--- src/rtl/ovi_pkg.sv ---
// ovi_pkg: shared OVI link types and constants.
// Holds the bus structs exchanged between the scalar core, the issue
// controller and the vector unit, plus the link-wide width constants.
package ovi_pkg;

  localparam int OVI_SBID_WIDTH        = 5;
  localparam int OVI_VSTART_WIDTH      = 14;
  localparam int OVI_ISSUE_CREDITS_MAX = 16;
  localparam int OVI_VL_WIDTH          = 15;
  localparam int OVI_DATA_WIDTH        = 64;

  // Vector CSR snapshot travelling with each issued instruction.
  typedef struct packed {
    logic [OVI_VSTART_WIDTH-1:0] vstart;
    logic [OVI_VL_WIDTH-1:0]     vl;
    logic [1:0]                  vxrm;
    logic [2:0]                  frm;
    logic [2:0]                  vlmul;
    logic [2:0]                  vsew;
    logic                        vill;
  } v_csr;

  typedef struct packed {
    logic [31:0]             instr;
    logic [OVI_VL_WIDTH-1:0] vl;
    logic [2:0]              sew;
    logic                    valid;
  } core_issue_bus;

  typedef struct packed {
    logic [OVI_DATA_WIDTH-1:0] data;
    logic                      valid;
  } core_completed_bus;

  typedef struct packed {
    logic                      valid;
    logic [31:0]               instr;
    logic [OVI_DATA_WIDTH-1:0] scalar_opnd;
    logic [OVI_SBID_WIDTH-1:0] sb_id;
    v_csr                      csr;
  } vpu_issue_bus;

  typedef struct packed {
    logic                      next_senior;
    logic                      kill;
    logic [OVI_SBID_WIDTH-1:0] sb_id;
  } vpu_dispatch_bus;

  typedef struct packed {
    logic [OVI_SBID_WIDTH-1:0] sb_id;
    logic [OVI_DATA_WIDTH-1:0] dest_reg;
    logic                      valid;
  } vpu_completed_bus;

  typedef struct packed {
    logic                      sync_end;
    logic [OVI_SBID_WIDTH-1:0] sb_id;
  } vpu_memop_bus;

  typedef struct packed {
    logic                      valid;
    logic                      mask_valid;
    logic [OVI_DATA_WIDTH-1:0] data;
    logic [OVI_SBID_WIDTH-1:0] seq_id;
  } vpu_load_bus;

endpackage

--- src/rtl/ovi_sbid_fifo.sv ---
// ovi_sbid_fifo: in-order queue of in-flight scoreboard IDs.
// Ports:
//   clk, rst_n    : clock, asynchronous active-low reset
//   push, din     : enqueue din (taken when not full, or full but popping)
//   pop           : dequeue head (ignored when empty)
//   head          : oldest entry, combinational
//   count         : number of entries
//   full, empty   : status decoded from count
module ovi_sbid_fifo #(
  parameter int WIDTH     = 5,
  parameter int DEPTH     = 4,
  parameter int CNT_WIDTH = $clog2(DEPTH + 1)
) (
  input  logic                 clk,
  input  logic                 rst_n,
  input  logic                 push,
  input  logic                 pop,
  input  logic [WIDTH-1:0]     din,
  output logic [WIDTH-1:0]     head,
  output logic [CNT_WIDTH-1:0] count,
  output logic                 full,
  output logic                 empty
);

  localparam int PTR_WIDTH = (DEPTH > 1) ? $clog2(DEPTH) : 1;

  logic [WIDTH-1:0]     mem [DEPTH];
  logic [PTR_WIDTH-1:0] wr_ptr_reg, rd_ptr_reg;
  logic [CNT_WIDTH-1:0] count_reg;
  logic                 do_push, do_pop;

  function automatic logic [PTR_WIDTH-1:0] ptr_inc(input logic [PTR_WIDTH-1:0] p);
    if (p == PTR_WIDTH'(DEPTH - 1)) return '0;
    return p + PTR_WIDTH'(1);
  endfunction

  assign empty = (count_reg == '0);
  assign full  = (count_reg == CNT_WIDTH'(DEPTH));
  assign count = count_reg;
  assign head  = mem[rd_ptr_reg];

  // A push into a full queue is legal when the head leaves on the same edge:
  // the slot being written is the one being vacated.
  assign do_pop  = pop && !empty;
  assign do_push = push && (!full || do_pop);

  always_ff @(posedge clk) begin
    if (do_push) mem[wr_ptr_reg] <= din;
  end

  always_ff @(posedge clk or negedge rst_n) begin
    if (!rst_n) begin
      wr_ptr_reg <= '0;
      rd_ptr_reg <= '0;
      count_reg  <= '0;
    end else begin
      if (do_push) wr_ptr_reg <= ptr_inc(wr_ptr_reg);
      if (do_pop)  rd_ptr_reg <= ptr_inc(rd_ptr_reg);
      case ({do_push, do_pop})
        2'b10:   count_reg <= count_reg + CNT_WIDTH'(1);
        2'b01:   count_reg <= count_reg - CNT_WIDTH'(1);
        default: count_reg <= count_reg;
      endcase
    end
  end

endmodule

--- src/rtl/ovi_issue_ctrl.sv ---
// ovi_issue_ctrl: core-side OVI issue/completion controller.
// Allows up to MAX_OUTSTANDING vector instructions in flight, tags each with
// a wrapping scoreboard ID and checks completions against the issue order.
// Ports:
//   CLK, RST_N          : clock, asynchronous active-low reset
//   CORE_ISSUE          : instruction from the core (instr, vl, sew, valid)
//   CORE_FENCE          : hold new issues until nothing is in flight
//   CORE_COMPLETED(_SBID): registered completion report to the core
//   CORE_HALT           : issue cannot be accepted this cycle
//   PROTO_ERR           : sticky protocol error
//   VPU_ISSUE_CREDIT    : one issue credit returned by the vector unit
//   VPU_COMPLETED       : completion from the vector unit
//   VPU_ISSUE/DISPATCH  : combinational issue and in-order dispatch
//   VPU_MEMOP/LOAD/MASK_IDX_CREDIT : unused channels, tied off
module ovi_issue_ctrl import ovi_pkg::*; #(
  parameter int MAX_OUTSTANDING = 4,
  parameter int ISSUE_CREDITS   = 4,
  parameter int SBID_WIDTH      = OVI_SBID_WIDTH,
  parameter int CREDIT_WIDTH    = $clog2(ISSUE_CREDITS + 1)
) (
  input  logic                  CLK,
  input  logic                  RST_N,
  input  core_issue_bus         CORE_ISSUE,
  input  logic                  CORE_FENCE,
  output core_completed_bus     CORE_COMPLETED,
  output logic [SBID_WIDTH-1:0] CORE_COMPLETED_SBID,
  output logic                  CORE_HALT,
  output logic                  PROTO_ERR,
  input  logic                  VPU_ISSUE_CREDIT,
  input  vpu_completed_bus      VPU_COMPLETED,
  output vpu_issue_bus          VPU_ISSUE,
  output vpu_dispatch_bus       VPU_DISPATCH,
  output vpu_memop_bus          VPU_MEMOP,
  output vpu_load_bus           VPU_LOAD,
  output logic                  VPU_MASK_IDX_CREDIT
);

  localparam int CNT_WIDTH = $clog2(MAX_OUTSTANDING + 1);

  logic [CREDIT_WIDTH-1:0] credits_reg, credits_next;
  logic [SBID_WIDTH-1:0]   sbid_ctr_reg;
  logic                    proto_err_reg;
  core_completed_bus       completed_reg;
  logic [SBID_WIDTH-1:0]   completed_sbid_reg;

  logic [SBID_WIDTH-1:0]   fifo_head;
  logic [CNT_WIDTH-1:0]    fifo_count;
  logic                    fifo_full, fifo_empty;

  logic can_issue, accept;
  logic cpl_pop, cpl_err, credit_overflow;

  // All conditions use state from the previous edge, so a completion popping
  // a full queue does not unblock issue until the following cycle.
  assign can_issue = (credits_reg != '0) && !fifo_full
                     && !(CORE_FENCE && (fifo_count != '0));
  assign accept    = CORE_ISSUE.valid && can_issue;
  assign CORE_HALT = !can_issue;

  // No bypass: a completion arriving with an empty queue is an error even if
  // an issue is being pushed in the same cycle.
  assign cpl_pop = VPU_COMPLETED.valid && !fifo_empty;
  assign cpl_err = VPU_COMPLETED.valid &&
                   (fifo_empty || (OVI_SBID_WIDTH'(fifo_head) != VPU_COMPLETED.sb_id));

  ovi_sbid_fifo #(
    .WIDTH    (SBID_WIDTH),
    .DEPTH    (MAX_OUTSTANDING),
    .CNT_WIDTH(CNT_WIDTH)
  ) u_sbid_fifo (
    .clk  (CLK),
    .rst_n(RST_N),
    .push (accept),
    .pop  (cpl_pop),
    .din  (sbid_ctr_reg),
    .head (fifo_head),
    .count(fifo_count),
    .full (fifo_full),
    .empty(fifo_empty)
  );

  // Credit counter: accept consumes, return refills, both together cancel.
  // A refill beyond the reset value saturates and is reported.
  always_comb begin
    credits_next    = credits_reg;
    credit_overflow = 1'b0;
    case ({accept, VPU_ISSUE_CREDIT})
      2'b10: credits_next = credits_reg - CREDIT_WIDTH'(1);
      2'b01: begin
        if (credits_reg == CREDIT_WIDTH'(ISSUE_CREDITS)) credit_overflow = 1'b1;
        else                                              credits_next = credits_reg + CREDIT_WIDTH'(1);
      end
      default: credits_next = credits_reg;
    endcase
  end

  always_ff @(posedge CLK or negedge RST_N) begin
    if (!RST_N) begin
      credits_reg        <= CREDIT_WIDTH'(ISSUE_CREDITS);
      sbid_ctr_reg       <= '0;
      proto_err_reg      <= 1'b0;
      completed_reg      <= '0;
      completed_sbid_reg <= '0;
    end else begin
      credits_reg         <= credits_next;
      if (accept) sbid_ctr_reg <= sbid_ctr_reg + SBID_WIDTH'(1);
      proto_err_reg       <= proto_err_reg | cpl_err | credit_overflow;
      completed_reg.valid <= VPU_COMPLETED.valid;
      if (VPU_COMPLETED.valid) begin
        completed_reg.data <= VPU_COMPLETED.dest_reg;
        completed_sbid_reg <= VPU_COMPLETED.sb_id[SBID_WIDTH-1:0];
      end
    end
  end

  assign CORE_COMPLETED      = completed_reg;
  assign CORE_COMPLETED_SBID = completed_sbid_reg;
  assign PROTO_ERR           = proto_err_reg;

  always_comb begin
    VPU_ISSUE          = '0;
    VPU_ISSUE.valid    = accept;
    VPU_ISSUE.instr    = CORE_ISSUE.instr;
    VPU_ISSUE.sb_id    = OVI_SBID_WIDTH'(sbid_ctr_reg);
    VPU_ISSUE.csr.vl   = CORE_ISSUE.vl;
    VPU_ISSUE.csr.vsew = CORE_ISSUE.sew;

    VPU_DISPATCH             = '0;
    VPU_DISPATCH.next_senior = accept;
    VPU_DISPATCH.sb_id       = OVI_SBID_WIDTH'(sbid_ctr_reg);
  end

  assign VPU_MEMOP           = '0;
  assign VPU_LOAD            = '0;
  assign VPU_MASK_IDX_CREDIT = 1'b0;

endmodule

--- config.mk ---
export PLATFORM = ihp-sg13g2
export DESIGN_NAME = ovi_issue_ctrl
export DESIGN_NICKNAME = d
export VERILOG_FILES = /design/src/rtl/ovi_pkg.sv /design/src/rtl/ovi_sbid_fifo.sv /design/src/rtl/ovi_issue_ctrl.sv
export SDC_FILE = /design/constraint.sdc
export NUM_CORES = 1
export LEC_CHECK = 0
export BUFFER_PORTS_ARGS = -buffer_cell sg13g2_buf_2
export CAP_MARGIN = 20
export CORE_UTILIZATION = 47
export DETAILED_ROUTE_END_ITERATION = 8
export GPL_TIMING_DRIVEN = 0
export PLACE_DENSITY = 0.95
export SYNTH_ARGS = -nofsm -noshare
export SYNTH_HDL_FRONTEND = slang
export SYNTH_SLANG_ARGS = --single-unit
--- constraint.sdc ---
create_clock -name CLK -period 2 [get_ports CLK]
set_input_delay 0.2 -clock CLK [delete_from_list [all_inputs] [get_ports CLK]]
set_output_delay 0.2 -clock CLK [all_outputs]
set_load 0.1 [all_outputs]
--- ihp-sg13g2_excerpts/config.mk ---
# Some lines of ihp-sg13g2/config.mk
# The design's config.mk overrides what is set with ?=.
export DONT_USE_CELLS += \
sg13g2_lgcp_1 \
sg13g2_sighold \
sg13g2_slgcp_1 \
sg13g2_dfrbp_2
export IO_PLACER_V ?= Metal2
export IO_PLACER_H ?= Metal3
export MIN_ROUTING_LAYER    ?= Metal2
export MAX_ROUTING_LAYER    ?= Metal5
--- ihp-sg13g2_excerpts/tech.lef ---
# Some lines of ihp-sg13g2/lef/sg13g2_tech.lef
LAYER Metal2
  TYPE ROUTING ;
  DIRECTION VERTICAL ;
  PITCH 0.48 ;
  WIDTH 0.20 ;
END Metal2
LAYER Metal3
  TYPE ROUTING ;
  DIRECTION HORIZONTAL ;
  PITCH 0.42 ;
  WIDTH 0.20 ;
END Metal3
LAYER Metal4
  TYPE ROUTING ;
  DIRECTION VERTICAL ;
  PITCH 0.48 ;
  WIDTH 0.20 ;
END Metal4
LAYER Metal5
  TYPE ROUTING ;
  DIRECTION HORIZONTAL ;
  PITCH 0.42 ;
  WIDTH 0.20 ;
END Metal5
# Some lines of ihp-sg13g2/lef/sg13g2_stdcell.lef
SITE CoreSite
  CLASS CORE ;
  SIZE 0.48 BY 3.78 ;
END CoreSite
--- ihp-sg13g2_excerpts/setRC.tcl ---
# Some lines of ihp-sg13g2/setRC.tcl
# Resistance in kohm and capacitance in pF, per um of wire. Final timing uses extracted values instead.
set_layer_rc -layer Metal2 -resistance 2.53519E-03 -capacitance 1.69121E-04
set_layer_rc -layer Metal3 -resistance 1.54329E-03 -capacitance 1.82832E-04
set_layer_rc -layer Metal4 -resistance 6.31424E-04 -capacitance 1.66454E-04
set_layer_rc -layer Metal5 -resistance 6.84051E-04 -capacitance 8.57431E-05
set_wire_rc -signal -resistance 2.07259E-03 -capacitance 1.73072E-04
set_wire_rc -clock -resistance 2.48603E-03 -capacitance 1.44812E-04
--- ihp-sg13g2_excerpts/cells.lib ---
/* An excerpt, not the whole library; the values are those that the flow read. It holds, for a
   selection of cell families, the type with the most instances after synthesis (run 1). It also
   covers part of the worst setup path after synthesis (run 1). Some of that path's arcs have their
   delay table, in full. Other cells, attributes and tables are omitted. */
/* ihp-sg13g2/lib/sg13g2_stdcell_typ_1p20V_25C.lib */
library (sg13g2_stdcell_typ_1p20V_25C) {
  delay_model : table_lookup;
  capacitive_load_unit (1,pf);
  leakage_power_unit : "1pW";
  time_unit : "1ns";
  voltage_unit : "1V";
  input_threshold_pct_fall : 50;
  input_threshold_pct_rise : 50;
  nom_temperature : 25;
  nom_voltage : 1.2;
  output_threshold_pct_fall : 50;
  output_threshold_pct_rise : 50;
  slew_lower_threshold_pct_fall : 20;
  slew_lower_threshold_pct_rise : 20;
  slew_upper_threshold_pct_fall : 80;
  slew_upper_threshold_pct_rise : 80;
  operating_conditions (sg13g2_stdcell_typ_1p20V_25C) {
    process : 1;
    temperature : 25;
    voltage : 1.2;
  }
  lu_table_template (TIMING_DELAY_7x7ds1) {
    variable_1 : input_net_transition;
    variable_2 : total_output_net_capacitance;
  }
  cell (sg13g2_buf_1) {
    area : 7.2576;
    cell_leakage_power : 110.317;
    pin (X) {
      direction : "output";
      function : "A";
      max_capacitance : 0.3;
      timing () {
        related_pin : "A";
        timing_sense : positive_unate;
        timing_type : combinational;
        cell_rise (TIMING_DELAY_7x7ds1) {
          index_1 ("0.0186, 0.0966, 0.174, 0.3294, 0.6408, 1.263, 2.5074");
          index_2 ("0.001, 0.0234, 0.039, 0.0648, 0.108, 0.18, 0.3");
          values ( \
            "0.0497009, 0.115315, 0.158891, 0.230819, 0.350969, 0.551218, 0.884669", \
            "0.0829743, 0.149228, 0.192875, 0.26469, 0.385024, 0.585176, 0.91895", \
            "0.103788, 0.170779, 0.214343, 0.286279, 0.406452, 0.606907, 0.940268", \
            "0.132908, 0.202704, 0.246186, 0.317797, 0.437829, 0.63809, 0.971759", \
            "0.172056, 0.249008, 0.292117, 0.363637, 0.483223, 0.683356, 1.01661", \
            "0.224761, 0.315172, 0.358203, 0.429152, 0.5489, 0.747993, 1.08054", \
            "0.295565, 0.406667, 0.45348, 0.525325, 0.64542, 0.845755, 1.1786" \
          );
        }
      }
    }
    pin (A) {
      direction : "input";
      capacitance : 0.00226339;
      rise_capacitance : 0.00229273;
      fall_capacitance : 0.00223405;
    }
  }
  cell (sg13g2_dfrbpq_1) {
    area : 48.9888;
    cell_leakage_power : 510.516;
    pin (Q) {
      direction : "output";
      function : "IQ";
      max_capacitance : 0.3;
    }
    pin (CLK) {
      direction : "input";
      capacitance : 0.00276968;
      rise_capacitance : 0.00296935;
      fall_capacitance : 0.00253673;
    }
    pin (D) {
      direction : "input";
      capacitance : 0.00141962;
      rise_capacitance : 0.00140953;
      fall_capacitance : 0.00142972;
    }
    pin (RESET_B) {
      direction : "input";
      capacitance : 0.00508666;
      rise_capacitance : 0.00509659;
      fall_capacitance : 0.00507838;
    }
    ff (IQ,IQN) {
      clear : "RESET_B'";
      clocked_on : "CLK";
      next_state : "D";
    }
  }
  cell (sg13g2_mux2_1) {
    area : 18.144;
    cell_leakage_power : 246.339;
    pin (X) {
      direction : "output";
      function : "(!S*A0)+(S*A1)";
      max_capacitance : 0.3;
    }
    pin (A0) {
      direction : "input";
      capacitance : 0.00278055;
      rise_capacitance : 0.00282301;
      fall_capacitance : 0.00273808;
    }
    pin (A1) {
      direction : "input";
      capacitance : 0.00288461;
      rise_capacitance : 0.0029269;
      fall_capacitance : 0.00284232;
    }
    pin (S) {
      direction : "input";
      capacitance : 0.00505031;
      rise_capacitance : 0.00509659;
      fall_capacitance : 0.00500403;
    }
  }
  cell (sg13g2_or2_2) {
    area : 10.8864;
    pin (X) {
      direction : "output";
      function : "(A+B)";
      max_capacitance : 0.6;
      timing () {
        related_pin : "B";
        timing_sense : positive_unate;
        timing_type : combinational;
        cell_fall (TIMING_DELAY_7x7ds1) {
          index_1 ("0.0186, 0.0966, 0.174, 0.3294, 0.6408, 1.263, 2.5074");
          index_2 ("0.001, 0.0468, 0.078, 0.1296, 0.216, 0.36, 0.6");
          values ( \
            "0.114227, 0.192783, 0.230313, 0.28951, 0.386192, 0.54599, 0.811806", \
            "0.148559, 0.22736, 0.2652, 0.324328, 0.421035, 0.580968, 0.846809", \
            "0.176515, 0.256731, 0.294816, 0.354135, 0.450781, 0.610824, 0.877017", \
            "0.219867, 0.303475, 0.341551, 0.401037, 0.49833, 0.658425, 0.924494", \
            "0.281916, 0.373075, 0.412187, 0.471538, 0.568074, 0.727133, 0.992667", \
            "0.362226, 0.467193, 0.507956, 0.569765, 0.664745, 0.82299, 1.08894", \
            "0.469712, 0.595083, 0.641605, 0.70499, 0.803048, 0.961606, 1.22599" \
          );
        }
      }
    }
    pin (A) {
      direction : "input";
      capacitance : 0.00245609;
      rise_capacitance : 0.00244437;
      fall_capacitance : 0.00246782;
    }
    pin (B) {
      direction : "input";
      capacitance : 0.00228363;
      rise_capacitance : 0.00233603;
      fall_capacitance : 0.00223122;
    }
  }
}
Word-level counts from Yosys, hierarchy flattened --
Memory sizes are Yosys's and may differ from the RTL's. Index checks and enable logic that the tools add are counted.
Word-level totals: register bits 86, memory bits (writable) 20, bits of input ports 125, output and inout port bits 300, word-level logic and storage cells 64, memories kept 1
Memories:
- u_sbid_fifo.mem | words 4, bits a word 5, read ports 1, clocked after memory_dff 0, wr ports 1, line ovi_sbid_fifo.sv:27 | logic [WIDTH-1:0] mem [DEPTH];
Cells by class: $add $sub $neg 7, eq/ne operators 10, mux-type cells 15, bitwise logic cells 2, reduce and logical (&&, ||, !) cells 20
Operator list (number):
- $pmux W3 S2 | 2
- $eq A2 B2 Y1 const B | 4
- $logic_and A1 B1 Y1 | 8
- $mux W1 | 8
- $mux W2 | 4
- $add A3 B1 Y3 const B | 2
- $eq A3 B3 Y1 const B | 2
- $reduce_bool A3 Y1 | 2
- $sub A3 B1 Y3 const B | 2
- $add A5 B1 Y5 const B | 1
- $ne A5 B5 Y1 | 1
- $add A2 B1 Y2 const B | 2
- $eq A2 B1 Y1 const B | 2
- $logic_not A1 Y1 | 4
- $reduce_bool A2 Y1 | 2
- $logic_not A3 Y1 | 1
- $mux W3 | 1
- $logic_or A1 B1 Y1 | 2
- $ne A2 B2 Y1 const B | 1
- $or A1 B1 Y1 | 2
- $reduce_and A2 Y1 | 1

Longest topological paths before layout --
Gate-level depths: netlist (run 1).
word-level depth 8, depth in mapped cells 8, gate-level depth less buffers 6

Hierarchy --
A second synthesis (run 1) with hierarchy kept.
Unflattened totals: cells, all modules 522, area total of the unflattened synthesis 9670.7 µm²
By module, submodules not included:
- ovi_issue_ctrl | instances 1, cells an instance 422, area each 7313.8 µm², sequential area each 3870.1 µm²
- ovi_sbid_fifo | instances 1, cells an instance 100, area each 2356.9 µm², sequential area each 1322.7 µm²

Worst setup path after synthesis (run 1) --
OpenSTA, ideal clock, no wires.
path type flip-flop to output port, from register u_sbid_fifo.count_reg[1], in the netlist u_sbid_fifo.count[1], to output VPU_DISPATCH[6] (netlist name), arrival time 1177 ps, data required time 1800 ps, slack 623 ps, cell stages (with the launch flop) 8, path buffers 3, cells stage by stage dfrbpq_1 -> or2_2 -> mux2_2 -> nand3_1 -> buf_8 -> inv_8 -> buf_8 -> buf_1
Between the ends: cells in the longest elaborated chain, start to end 5, elaborated cells on any way between the ends 8, those cells by class 1 x eq/ne; 7 x reduce/logical
RTL lines:
- start, declared | line ovi_sbid_fifo.sv:29 | logic [CNT_WIDTH-1:0] count_reg;
- start signal, assigned | line ovi_sbid_fifo.sv:60 | 2'b10: count_reg <= count_reg + CNT_WIDTH'(1);
- start signal, assigned | line ovi_sbid_fifo.sv:61 | 2'b01: count_reg <= count_reg - CNT_WIDTH'(1);
- start signal, assigned | line ovi_sbid_fifo.sv:62 | default: count_reg <= count_reg;
- $eq A3 B3 Y1 or $reduce_bool A3 Y1 (tied branches) | line ovi_sbid_fifo.sv:38, ovi_issue_ctrl.sv:56
- $logic_not A1 Y1 or $logic_and A1 B1 Y1 (tied branches) | line ovi_issue_ctrl.sv:55, ovi_issue_ctrl.sv:56
- $logic_and A1 B1 Y1 or $logic_not A1 Y1 (tied branches) | line ovi_issue_ctrl.sv:55, ovi_issue_ctrl.sv:56
- $logic_and A1 B1 Y1 * | line ovi_issue_ctrl.sv:56 | && !(CORE_FENCE && (fifo_count != '0));
- $logic_and A1 B1 Y1 * | line ovi_issue_ctrl.sv:57 | assign accept = CORE_ISSUE.valid && can_issue;
- end, declared | line ovi_issue_ctrl.sv:32 | output vpu_dispatch_bus VPU_DISPATCH,
Mark *: on every way between the ends. The rest lies on a longest branch, timed or not.

Worst setup path after layout (run 1) --
Ends and elaborated chain as after synthesis.

Use of the excerpt's cells after synthesis (run 1) --
Instances and area:
- buf_1 | number 233, area 1691.0 µm²
- dfrbpq_1 | number 106, area 5192.8 µm²
- mux2_1 | number 86, area 1560.4 µm²
- or2_2 | number 1, area 10.9 µm²
- types not in the excerpt (30) | number 95, area 1224.7 µm²
- all cells | number 521, area 9679.8 µm²

Worst setup path after synthesis (run 1), arc by arc --
OpenSTA, ideal clock, no wires.
Start of the path: path type flip-flop to output port, clock arrival at the launching flip-flop 0.0000 ns
Arc by arc:
- dfrbpq_1 | arc CLK->Q, edges rise->fall, input slew 0.0000 ns, fanout 8, output load 0.0202 pF, arc delay 0.1923 ns
- or2_2 | arc B->X, edges fall->fall, input slew 0.0695 ns, fanout 2, output load 0.0080 pF, arc delay 0.1487 ns
- mux2_2 | arc S->X, edges fall->rise, input slew 0.0410 ns, fanout 7, output load 0.0205 pF, arc delay 0.1702 ns
- nand3_1 | arc B->Y, edges rise->fall, input slew 0.0614 ns, fanout 1, output load 0.0084 pF, arc delay 0.1139 ns
- buf_8 | arc A->X, edges fall->fall, input slew 0.0962 ns, fanout 6, output load 0.0467 pF, arc delay 0.1164 ns
- inv_8 | arc A->Y, edges fall->rise, input slew 0.0352 ns, fanout 7, output load 0.0280 pF, arc delay 0.0300 ns
- buf_8 | arc A->X, edges rise->rise, input slew 0.0248 ns, fanout 11, output load 0.0335 pF, arc delay 0.0716 ns
- buf_1 | arc A->X, edges rise->rise, input slew 0.0303 ns, fanout 1, output load 0.1000 pF, arc delay 0.3338 ns
End of the path: arrival time 1.1770 ns, data required time 1.8000 ns, slack 0.6230 ns

==> metrics.cfg, run 1 <==
[placed_design]
gp_congestion = 0.663
place_hpwl_um = 23100
dp_slack_ns = 0.499
dpl-instance-area_um2 = 13100
portBuffers = 207

[grt]
grt_usage = 0.112
grt_max_degree = 17
grt.overflow.total = 0
grt_pass1_wl_um = 38400
antenna_found_initial = 0
grt_pass1_vias = 4575

[die]
die_area_um2 = 31900
rows = 37
dieHeight_um = 179
taps = 0
die_w_um = 179
start_util = 0.484
io_pins = 425
core_area_um2 = 20000

[job]
cap_violations = 0

[clocking]
cts_setup_buffers = 0
clkSinkCount = 106
clockBufferDepth = 2
clk_pin_slew_ns = 0.03
post_cts_resized = 0
cts_root_buf = buf_8
hold_buffers = 0
insertion_delay_ns = 0.30
cts_made_buffers = 17
cts-htree-levels = 4
cts_tree = done

[finish]
drive_gt1_frac = 0.250
nets = 1082
largest_reg_flops = 65
diodes = 0
fillers = 855
area_growth_pct = 43.2
finalInstanceArea_um2 = 13900

[drt]
initialDrtViolationCount = 182
wl_per_cell_um = 29.3
drt.antenna.violating_nets = 0
vias = 4325
dr.pass1.iters = 4
wl_um = 28100
drc = 0
viasPerCell = 4.50

[hold_path]
holdCritPathClass = in -> reg

[logic_synthesis]
yosys.area_share.xor_xnor = 0.0255
ys_types = 34
synthMuxAreaShare = 0.193
ys_ff_latch = 106
yosysWarningCount = 1
syn_avg_cell_area_um2 = 18.6
netlist_area_um2 = 9680
synth_simple_gate_area_share = 0.0429
yosysSeqAreaShare = 0.536
synth_top_area_share = 0.536
synthTopCellsByArea = dfrbpq_1 (54%), buf_1 (17%), mux2_1 (16%), mux4_1 (2.0%), xnor2_1 (1.9%)
synth_top_cell_by_area = dfrbpq_1
synth_comb_area_leader = multiplexers
netlist_instances = 521
synth_compound_area_frac = 0.0122

[power_and_ir_drop]
power.static_leakage_nw = 502
power.density_nw_per_um2 = 622
peakVddDrop_mv = 5.47

[sta]
slew_headroom = 0.884
finalSetupTns_ns = 0
post-route-period-util = 0.846
finalHoldViolations = 0
slew_viol_final = 0
drv_fanout = 1
period_minus_slack_ns = 1.69
final-setup-viol-count = 0
fin_skew_ns = 0.00760
setup_ws_ns = 0.308
rsz0062_at_grt = false
fmax_mhz = 591
worstMarginPinSlew_ns = 0.291

[outcome]
violations = max-fanout violations
status = finished with violations

[setup_path]
cp-end-kind = primary output
path_class = reg -> out
path_max_fanout = 8
required_ns = 1.80
start_kind = register
cp.arrival_ns = 1.49

cell families (layout without fill, tap and decap cells):
family          count (synthesis)  in the layout
buf+inv                       244            500
flops                         106            106
mux                            97             97
other cells                     2            186
simple gates                   43             43
xor+xnor                       17             17
compound gates                 12             12
layer usage:
layer,share of wire,wire length (um),up-vias,GRT usage
Metal5,0.00085,24,-,0
Metal4,0.013,362,4,0.00255
Metal1,-,-,2279,-
Metal3,0.47,13100,59,0.187
Metal2,0.52,14600,1983,0.265
power breakdown:
group          switching [mW]  total, mW  internal, mW
Combinational            2.23       3.10         0.866
Clock                   0.630       1.84          1.21
Sequential              0.223       3.68          3.46
stage by stage:
step | power [mW] | std cells | hold slack (ns) | util
5_1_grt | 8.87 | 961 | 0.0119 | 0.693
3_3_place_gp | 6.69 | 912 | 0.304 | 0.644
3_5_place_dp | 6.76 | 938 | 0.304 | 0.654
4_1_cts | 8.60 | 961 | 0.0188 | 0.693
2_1_floorplan | 6.22 | 705 | 0.232 | -
6_report | 8.62 | 961 | 0.0263 | 0.693
Yosys cell counts, drive strengths merged:
| cell type | count |
|---|---|
| inv | 6 |
| nand4 | 1 |
| and3 | 2 |
| nor3 | 3 |
| xnor2 | 13 |
| mux2 | 92 |
| nand2b | 1 |
| tielo | 1 |
| dfrbpq | 106 |
| a221oi | 1 |
| nor2b | 3 |
| or2 | 3 |
| or3 | 1 |
| nor2 | 7 |
| nor4 | 3 |
| and4 | 2 |
| o21ai | 4 |
| buf | 238 |
| mux4 | 5 |
| tiehi | 1 |
| a21oi | 6 |
| nand3 | 6 |
| and2 | 2 |
| or4 | 1 |
| a21o | 1 |
| xor2 | 4 |
| nand2 | 8 |
critical path, stage by stage (launching register included):
cell and delay, ns:
dfrbpq_1 0.23, or2_2 0.17, mux2_2 0.19, nand3_1 0.12
buf_8 0.12, inv_8 0.03, buf_8 0.07, buf_1 0.06
buf_2 0.21
cell type report:
class	instances	area, um2	area share
Inverter	6	45.4	0.00327
Clock inverter	6	32.7	0.00236
Clock buffer	17	749	0.0541
Sequential cell	106	5190	0.375
Multi-Input combinational cell	169	2650	0.191
Timing Repair Buffer	233	2070	0.149
Tie cell	186	1350	0.0974
Buffer	238	1780	0.128
path summary, 6_finish.rpt:
kind / start / endpoint / slack [ns] / cells after the start
worst max-delay path: u_sbid_fifo.count[1] / VPU_DISPATCH[6] / 0.31 / 8
worst min-delay path: VPU_COMPLETED[0] / CORE_COMPLETED[0] / 0.03 / 1
worst max register to register: u_sbid_fifo.count[1] / sbid_ctr_reg[4] / 0.49 / 9
worst min register to register: PROTO_ERR / PROTO_ERR / 0.31 / 2
max in group asynchronous: RST_N / CORE_COMPLETED[51] / 1.13 / 4
min in group asynchronous: RST_N / CORE_COMPLETED[6] / 0.26 / 2
layout by cell type (no fill, tap or decap), types with 8 or more instances in the layout:
cell	count
inv_1	11
nand2_1	8
tiehi	20
xnor2_1	13
dfrbpq_1	106
buf_2	208
tielo	166
buf_16	16
buf_1	259
mux2_1	86
Power figures use the tool's default switching activity.
==> run 2: changes to the inputs <==
--- a/config.mk
+++ b/config.mk
@@ -5,12 +5,13 @@
 export SDC_FILE = /design/constraint.sdc
 export NUM_CORES = 1
 export LEC_CHECK = 0
+export ABC_AREA = 1
 export BUFFER_PORTS_ARGS = -buffer_cell sg13g2_buf_2
 export CAP_MARGIN = 20
-export CORE_UTILIZATION = 47
+export CORE_UTILIZATION = 43
 export DETAILED_ROUTE_END_ITERATION = 8
 export GPL_TIMING_DRIVEN = 0
-export PLACE_DENSITY = 0.95
+export PLACE_DENSITY = 0.93
 export SYNTH_ARGS = -nofsm -noshare
 export SYNTH_HDL_FRONTEND = slang
 export SYNTH_SLANG_ARGS = --single-unit
==> constraint.sdc (replaced) <==
create_clock -name CLK -period 1.6 [get_ports CLK]
set_input_delay 0.16 -clock CLK [delete_from_list [all_inputs] [get_ports CLK]]
set_output_delay 0.16 -clock CLK [all_outputs]
set_load 0.1 [all_outputs]
==> run 2 against run 1 <==
  * The flow still finishes with violations (max-fanout violations)
  * Synthesized cell count grew 13%
  * Die area increased by 7.2%
  * Count of clock-buffer cells in the layout unchanged
  * Critical endpoint is now VPU_ISSUE[142]
  * Largest cell class unchanged
  * Largest power group unchanged
==> metrics.cfg, run 2 <==
[placed_design]
place_hpwl_um = 23700
portBuffers = 208
gp_congestion = 0.646
dp_slack_ns = 0.0222

[finish]
largest_reg_flops = 65
utilization = 0.633
mostFrequentLayoutCells = buf_1 (260), buf_2 (207), tielo (166)
layout_commonest_cell = buf_1
diodes = 0
drive_gt1_frac = 0.232
nets = 1153
area_growth_pct = 44.2

[logic_synthesis]
synth_top_area_share = 0.538
syn_avg_cell_area_um2 = 16.4
yosysSeqAreaShare = 0.538
yosysWarningCount = 1
netlist_area_um2 = 9650
synth_most_common_cell = buf_1
ys_ff_latch = 106
synthTopCellsByArea = dfrbpq_1 (54%), buf_1 (17%), mux2_1 (13%), nand2_1 (5.5%), o21ai_1 (2.2%)
synth_common_cells = buf_1 (232), dfrbpq_1 (106), nand2_1 (73), mux2_1 (68), o21ai_1 (23)
yosys_most_used_dff = dfrbpq_1
ys_types = 22
netlist_instances = 587
synth_top_cell_by_area = dfrbpq_1

[sta]
fmax_mhz = 677
final-setup-viol-count = 0
drv_fanout = 1
post-route-period-util = 0.923
slew_headroom = 0.897
finalSetupTns_ns = 0
fin_skew_ns = 0.00824
finalHoldViolations = 0
worstMarginPinSlew_ns = 0.257
period_minus_slack_ns = 1.48
setup_ws_ns = 0.123
rsz0062_at_grt = false
slew_viol_final = 0

[clocking]
clockBufferDepth = 2
clkSinkCount = 106
clk_pin_slew_ns = 0.03
cts_tree = done
insertion_delay_ns = 0.30
cts_made_buffers = 17
cts-htree-levels = 4
cts_root_buf = buf_8

[grt]
grt_pass1_wl_um = 39200
grt_max_degree = 17
antenna_found_initial = 0
grt.overflow.total = 0
grt_usage = 0.105
grt_pass1_vias = 4749

[drt]
drc = 0
vias = 4580
viasPerCell = 4.44
initialDrtViolationCount = 234
drt.antenna.violating_nets = 0
dr.pass1.iters = 4
wl_um = 28300
wl_per_cell_um = 27.4

[die]
die_area_um2 = 34200
start_util = 0.439
die_w_um = 185
taps = 0
core_area_um2 = 22000
rows = 39
dieHeight_um = 185
io_pins = 425

[outcome]
status = finished with violations
violations = max-fanout violations

[setup_path]
crit_buf_inv = 5
r2r_start = u_sbid_fifo.count[0]
rrSetupSlack_ns = 0.14
path_cells = nor2_2 -> nand2_2 -> nand2_2 -> nand3_1 -> buf_8 -> buf_4 -> inv_4 -> buf_1 -> buf_8
required_ns = 1.44
cp.arrival_ns = 1.32
path_max_fanout = 8
slowest_delay_ns = 0.22
reg2reg_to = u_sbid_fifo.mem[1][1]
cp_top_family = buffers and inverters
path_class = reg -> out
cp-end-kind = primary output
rr_worst_depth = 11
start_kind = register
worst_path_max_delay_cell = dfrbpq_1

[power_and_ir_drop]
power.static_leakage_nw = 614
power.density_nw_per_um2 = 768
peakVddDrop_mv = 15.7

[hold_path]
holdCritPathClass = in -> reg
min_from = VPU_COMPLETED[9]
min_path_cells = 2
min_to = CORE_COMPLETED[9]

[job]
cap_violations = 0

run 2: changes by cell type after synthesis, sizes merged, moves of 5 or more:
cell	previous run	this run
nand2	8	78
mux2	92	68
o21ai	4	23
nand3	6	19
inv	6	16
nor2	7	15
mux4	5	0
run 2: area by class of cell:
class                      count  area [um2]
clock buffer                  17         749
timing repair buffer         238        2150
multi-input combinational    228        2620
clock inverter                 6        32.7
tie                          186        1350
fill                        1048        8090
inverter                      16        92.5
sequential                   106        5190
buffer                       235        1730
run 2: report_power, final:
part           switching (mW)  total, mW  internal [mW]
logic                    2.98       3.86          0.878
clock network           0.754       2.26           1.51
registers               0.268       4.58           4.31
run 2: worst max path at each step:
stage / from / to / slack, ns / depth (start not counted)
global placement: RST_N / CORE_COMPLETED[10] / 0.14 / 1
detailed placement: u_sbid_fifo.count[0] / u_sbid_fifo.mem[1][1] / 0.02 / 11
floorplan: sbid_ctr_reg[0] / sbid_ctr_reg[4] / 0.41 / 7
global route: u_sbid_fifo.count[0] / u_sbid_fifo.mem[1][1] / 0.03 / 11
finish: u_sbid_fifo.count[0] / VPU_ISSUE[142] / 0.12 / 9
CTS: u_sbid_fifo.count[0] / VPU_DISPATCH[6] / 0.008 / 9
run 2: cell families (layout without fill, tap and decap cells):
group / Yosys count / after routing / synth area share
AND/OR/NAND/NOR: 120 / 120 / 0.0994
XOR/XNOR: 12 / 12 / 0.0180
buffers and inverters: 251 / 512 / 0.189
multiplexers: 68 / 68 / 0.128
AO/OA/AOI/OAI: 28 / 28 / 0.0263
flip-flops: 106 / 106 / 0.538
other: 2 / 186 / 0.00150
run 2: through the flow:
step	hold slack [ns]	total power, mW	std cells	cell area [um2]
detailed placement	0.261	8.36	1007	13100
CTS	0.0305	10.7	1031	13900
floorplan	0.192	7.62	771	11000
global route	0.0200	11.1	1032	13900
finish	0.0509	10.7	1032	13900
global placement	0.257	8.21	979	12900
run 2: timing repair:
item | in CTS | in global routing
pin swaps | 0 | 2
hold buffers | 1 | 0
endpoints found under the setup margin | 4 | 9
resized for setup | 5 | 1
endpoints found under the hold margin | 1 | 0
setup buffers | 0 | 1
run 2: per-layer routing:
metal	wire length, um	GRT usage	part of all wire	vias to the layer above
Metal2	15100	0.261	0.54	2049
Metal1	-	-	-	2453
Metal3	12800	0.169	0.45	78
Metal4	364	0.000659	0.013	0
Metal5	0	0	0	-
==> run 3: changes to the inputs <==
--- a/config.mk
+++ b/config.mk
@@ -8,6 +8,8 @@
 export ABC_AREA = 1
 export BUFFER_PORTS_ARGS = -buffer_cell sg13g2_buf_2
 export CAP_MARGIN = 20
+export CORE_ASPECT_RATIO = 0.5
+export CORE_MARGIN = 25
 export CORE_UTILIZATION = 43
 export DETAILED_ROUTE_END_ITERATION = 8
 export GPL_TIMING_DRIVEN = 0
==> run 3 against run 2 <==
  * The flow still finishes with violations (max-fanout violations)
  * Core utilization increased by 1.4 points
  * Clock skew decreased by 0.0042 ns
  * Critical path depth did not move
  * Design area hardly changed
  * Sequential power barely moved
  * Non-clock buffer count rose by 1
  * Global-route usage shrank 0.15 points
  * Critical endpoint is now VPU_DISPATCH[6]
  * Largest power group unchanged
==> metrics.cfg, run 3 (synthesized netlist as in run 2, its figures left out) <==
[setup_path]
rr_worst_depth = 11
reg2reg_to = u_sbid_fifo.mem[3][3]
path_max_fanout = 8
required_ns = 1.44
rrSetupSlack_ns = 0.10
r2r_start = u_sbid_fifo.count[0]
critPathLaunch = u_sbid_fifo.count[0]
cp.arrival_ns = 1.36
start_kind = register
cp-end-kind = primary output
path_class = reg -> out

[clocking]
cts_made_buffers = 17
clk_pin_slew_ns = 0.03
insertion_delay_ns = 0.29
cts_tree = done
cts_root_buf = buf_8
cts-htree-levels = 4
clkSinkCount = 106
cts_setup_buffers = 0
clockBufferDepth = 2

[finish]
fillers = 1011
nets = 1154
diodes = 0
layout_commonest_cell = buf_1
area_growth_pct = 44.3
mostFrequentLayoutCells = buf_1 (261), buf_2 (207), tielo (166)
drive_gt1_frac = 0.231
largest_reg_flops = 65

[outcome]
status = finished with violations
violations = max-fanout violations

[hold_path]
min_path_cells = 2
min_to = CORE_COMPLETED[58]
min_from = VPU_COMPLETED[58]
holdCritPathClass = in -> reg

[sta]
setup_ws_ns = 0.0797
drv_fanout = 1
fmax_mhz = 658
slew_headroom = 0.901
post-route-period-util = 0.950
worstMarginPinSlew_ns = 0.248
final-setup-viol-count = 0
period_minus_slack_ns = 1.52
finalHoldViolations = 0
fin_skew_ns = 0.00401
slew_viol_final = 0

[grt]
antenna_found_initial = 0
grt_pass1_wl_um = 45400
grt_usage = 0.104
grt_pass1_vias = 5076
grt_max_degree = 17
grt.overflow.total = 0

[drt]
initialDrtViolationCount = 296
wl_um = 33500
drt.antenna.violating_nets = 0
dr.pass1.iters = 4
wl_per_cell_um = 32.4
viasPerCell = 4.73
vias = 4890
drc = 0

[job]
cap_violations = 0

[die]
die_w_um = 262
core_area_um2 = 21600
dieHeight_um = 156
die_area_um2 = 40800
rows = 27
io_pins = 425
taps = 0
start_util = 0.448

[placed_design]
dp_slack_ns = 0.0720
portBuffers = 208
place_hpwl_um = 29000
gp_congestion = 0.705

[power_and_ir_drop]
power.density_nw_per_um2 = 773
power.static_leakage_nw = 590
power_mw = 10.8
peakVddDrop_mv = 14.4

==> run 3: worst max-delay path by stage <==
stage	endpoint	slack, ns	cells past startpoint
floorplan	sbid_ctr_reg[4]	0.41	7
global placement	CORE_COMPLETED[34]	0.12	1
detailed placement	u_sbid_fifo.mem[3][3]	0.07	11
CTS	VPU_ISSUE[142]	0.004	9
global route	VPU_DISPATCH[6]	-0.008	9
finish	VPU_DISPATCH[6]	0.08	9
==> run 3: layer usage <==
| layer | track usage | routed length, um | share of wire |
|---|---|---|---|
| Metal5 | 0 | 29 | 0.00087 |
| Metal2 | 0.282 | 19500 | 0.58 |
| Metal3 | 0.146 | 13100 | 0.39 |
| Metal4 | 0.00401 | 931 | 0.028 |
==> run 3: timing repair <==
item                                   CTS  global route
setup endpoints to repair                2             9
endpoints found under the hold margin    1             0
gates resized for setup                  4             2
hold buffers                             1             0
==> run 3: worst max-delay path, stage by stage, from the launching register on <==
cell and delay, ns:
dfrbpq_1 0.23, nor2_2 0.11, nand2_2 0.09, nand2_2 0.06, nand3_1 0.10, buf_8 0.11, buf_4 0.10, inv_4 0.06
buf_1 0.09, buf_8 0.11
==> run 3: through the flow <==
stage | utilization | cell area (um2) | hold WS, ns | cells | setup TNS [ns]
floorplan | - | 11000 | 0.192 | 771 | 0
global placement | 0.597 | 12900 | 0.257 | 979 | 0
detailed placement | 0.607 | 13100 | 0.261 | 1009 | 0
CTS | 0.645 | 13900 | 0.0288 | 1033 | 0
global route | 0.646 | 13900 | 0.0188 | 1033 | -0.00852
finish | 0.646 | 13900 | 0.0513 | 1033 | 0
==> run 3: power breakdown <==
part | internal [mW] | switching [mW] | total, mW
registers | 4.31 | 0.268 | 4.58
logic | 0.875 | 3.05 | 3.93
clock network | 1.51 | 0.759 | 2.27
total | 6.70 | 4.08 | 10.8
==> run 3: final cells by class <==
type | instances | area, um2 | area share
inverter | 16 | 92.5 | 0.00664
tie | 186 | 1350 | 0.0969
multi-input combinational | 228 | 2620 | 0.188
buffer | 235 | 1730 | 0.124
timing repair buffer | 239 | 2160 | 0.155
clock buffer | 17 | 749 | 0.0538
clock inverter | 6 | 32.7 | 0.00234
sequential | 106 | 5190 | 0.373
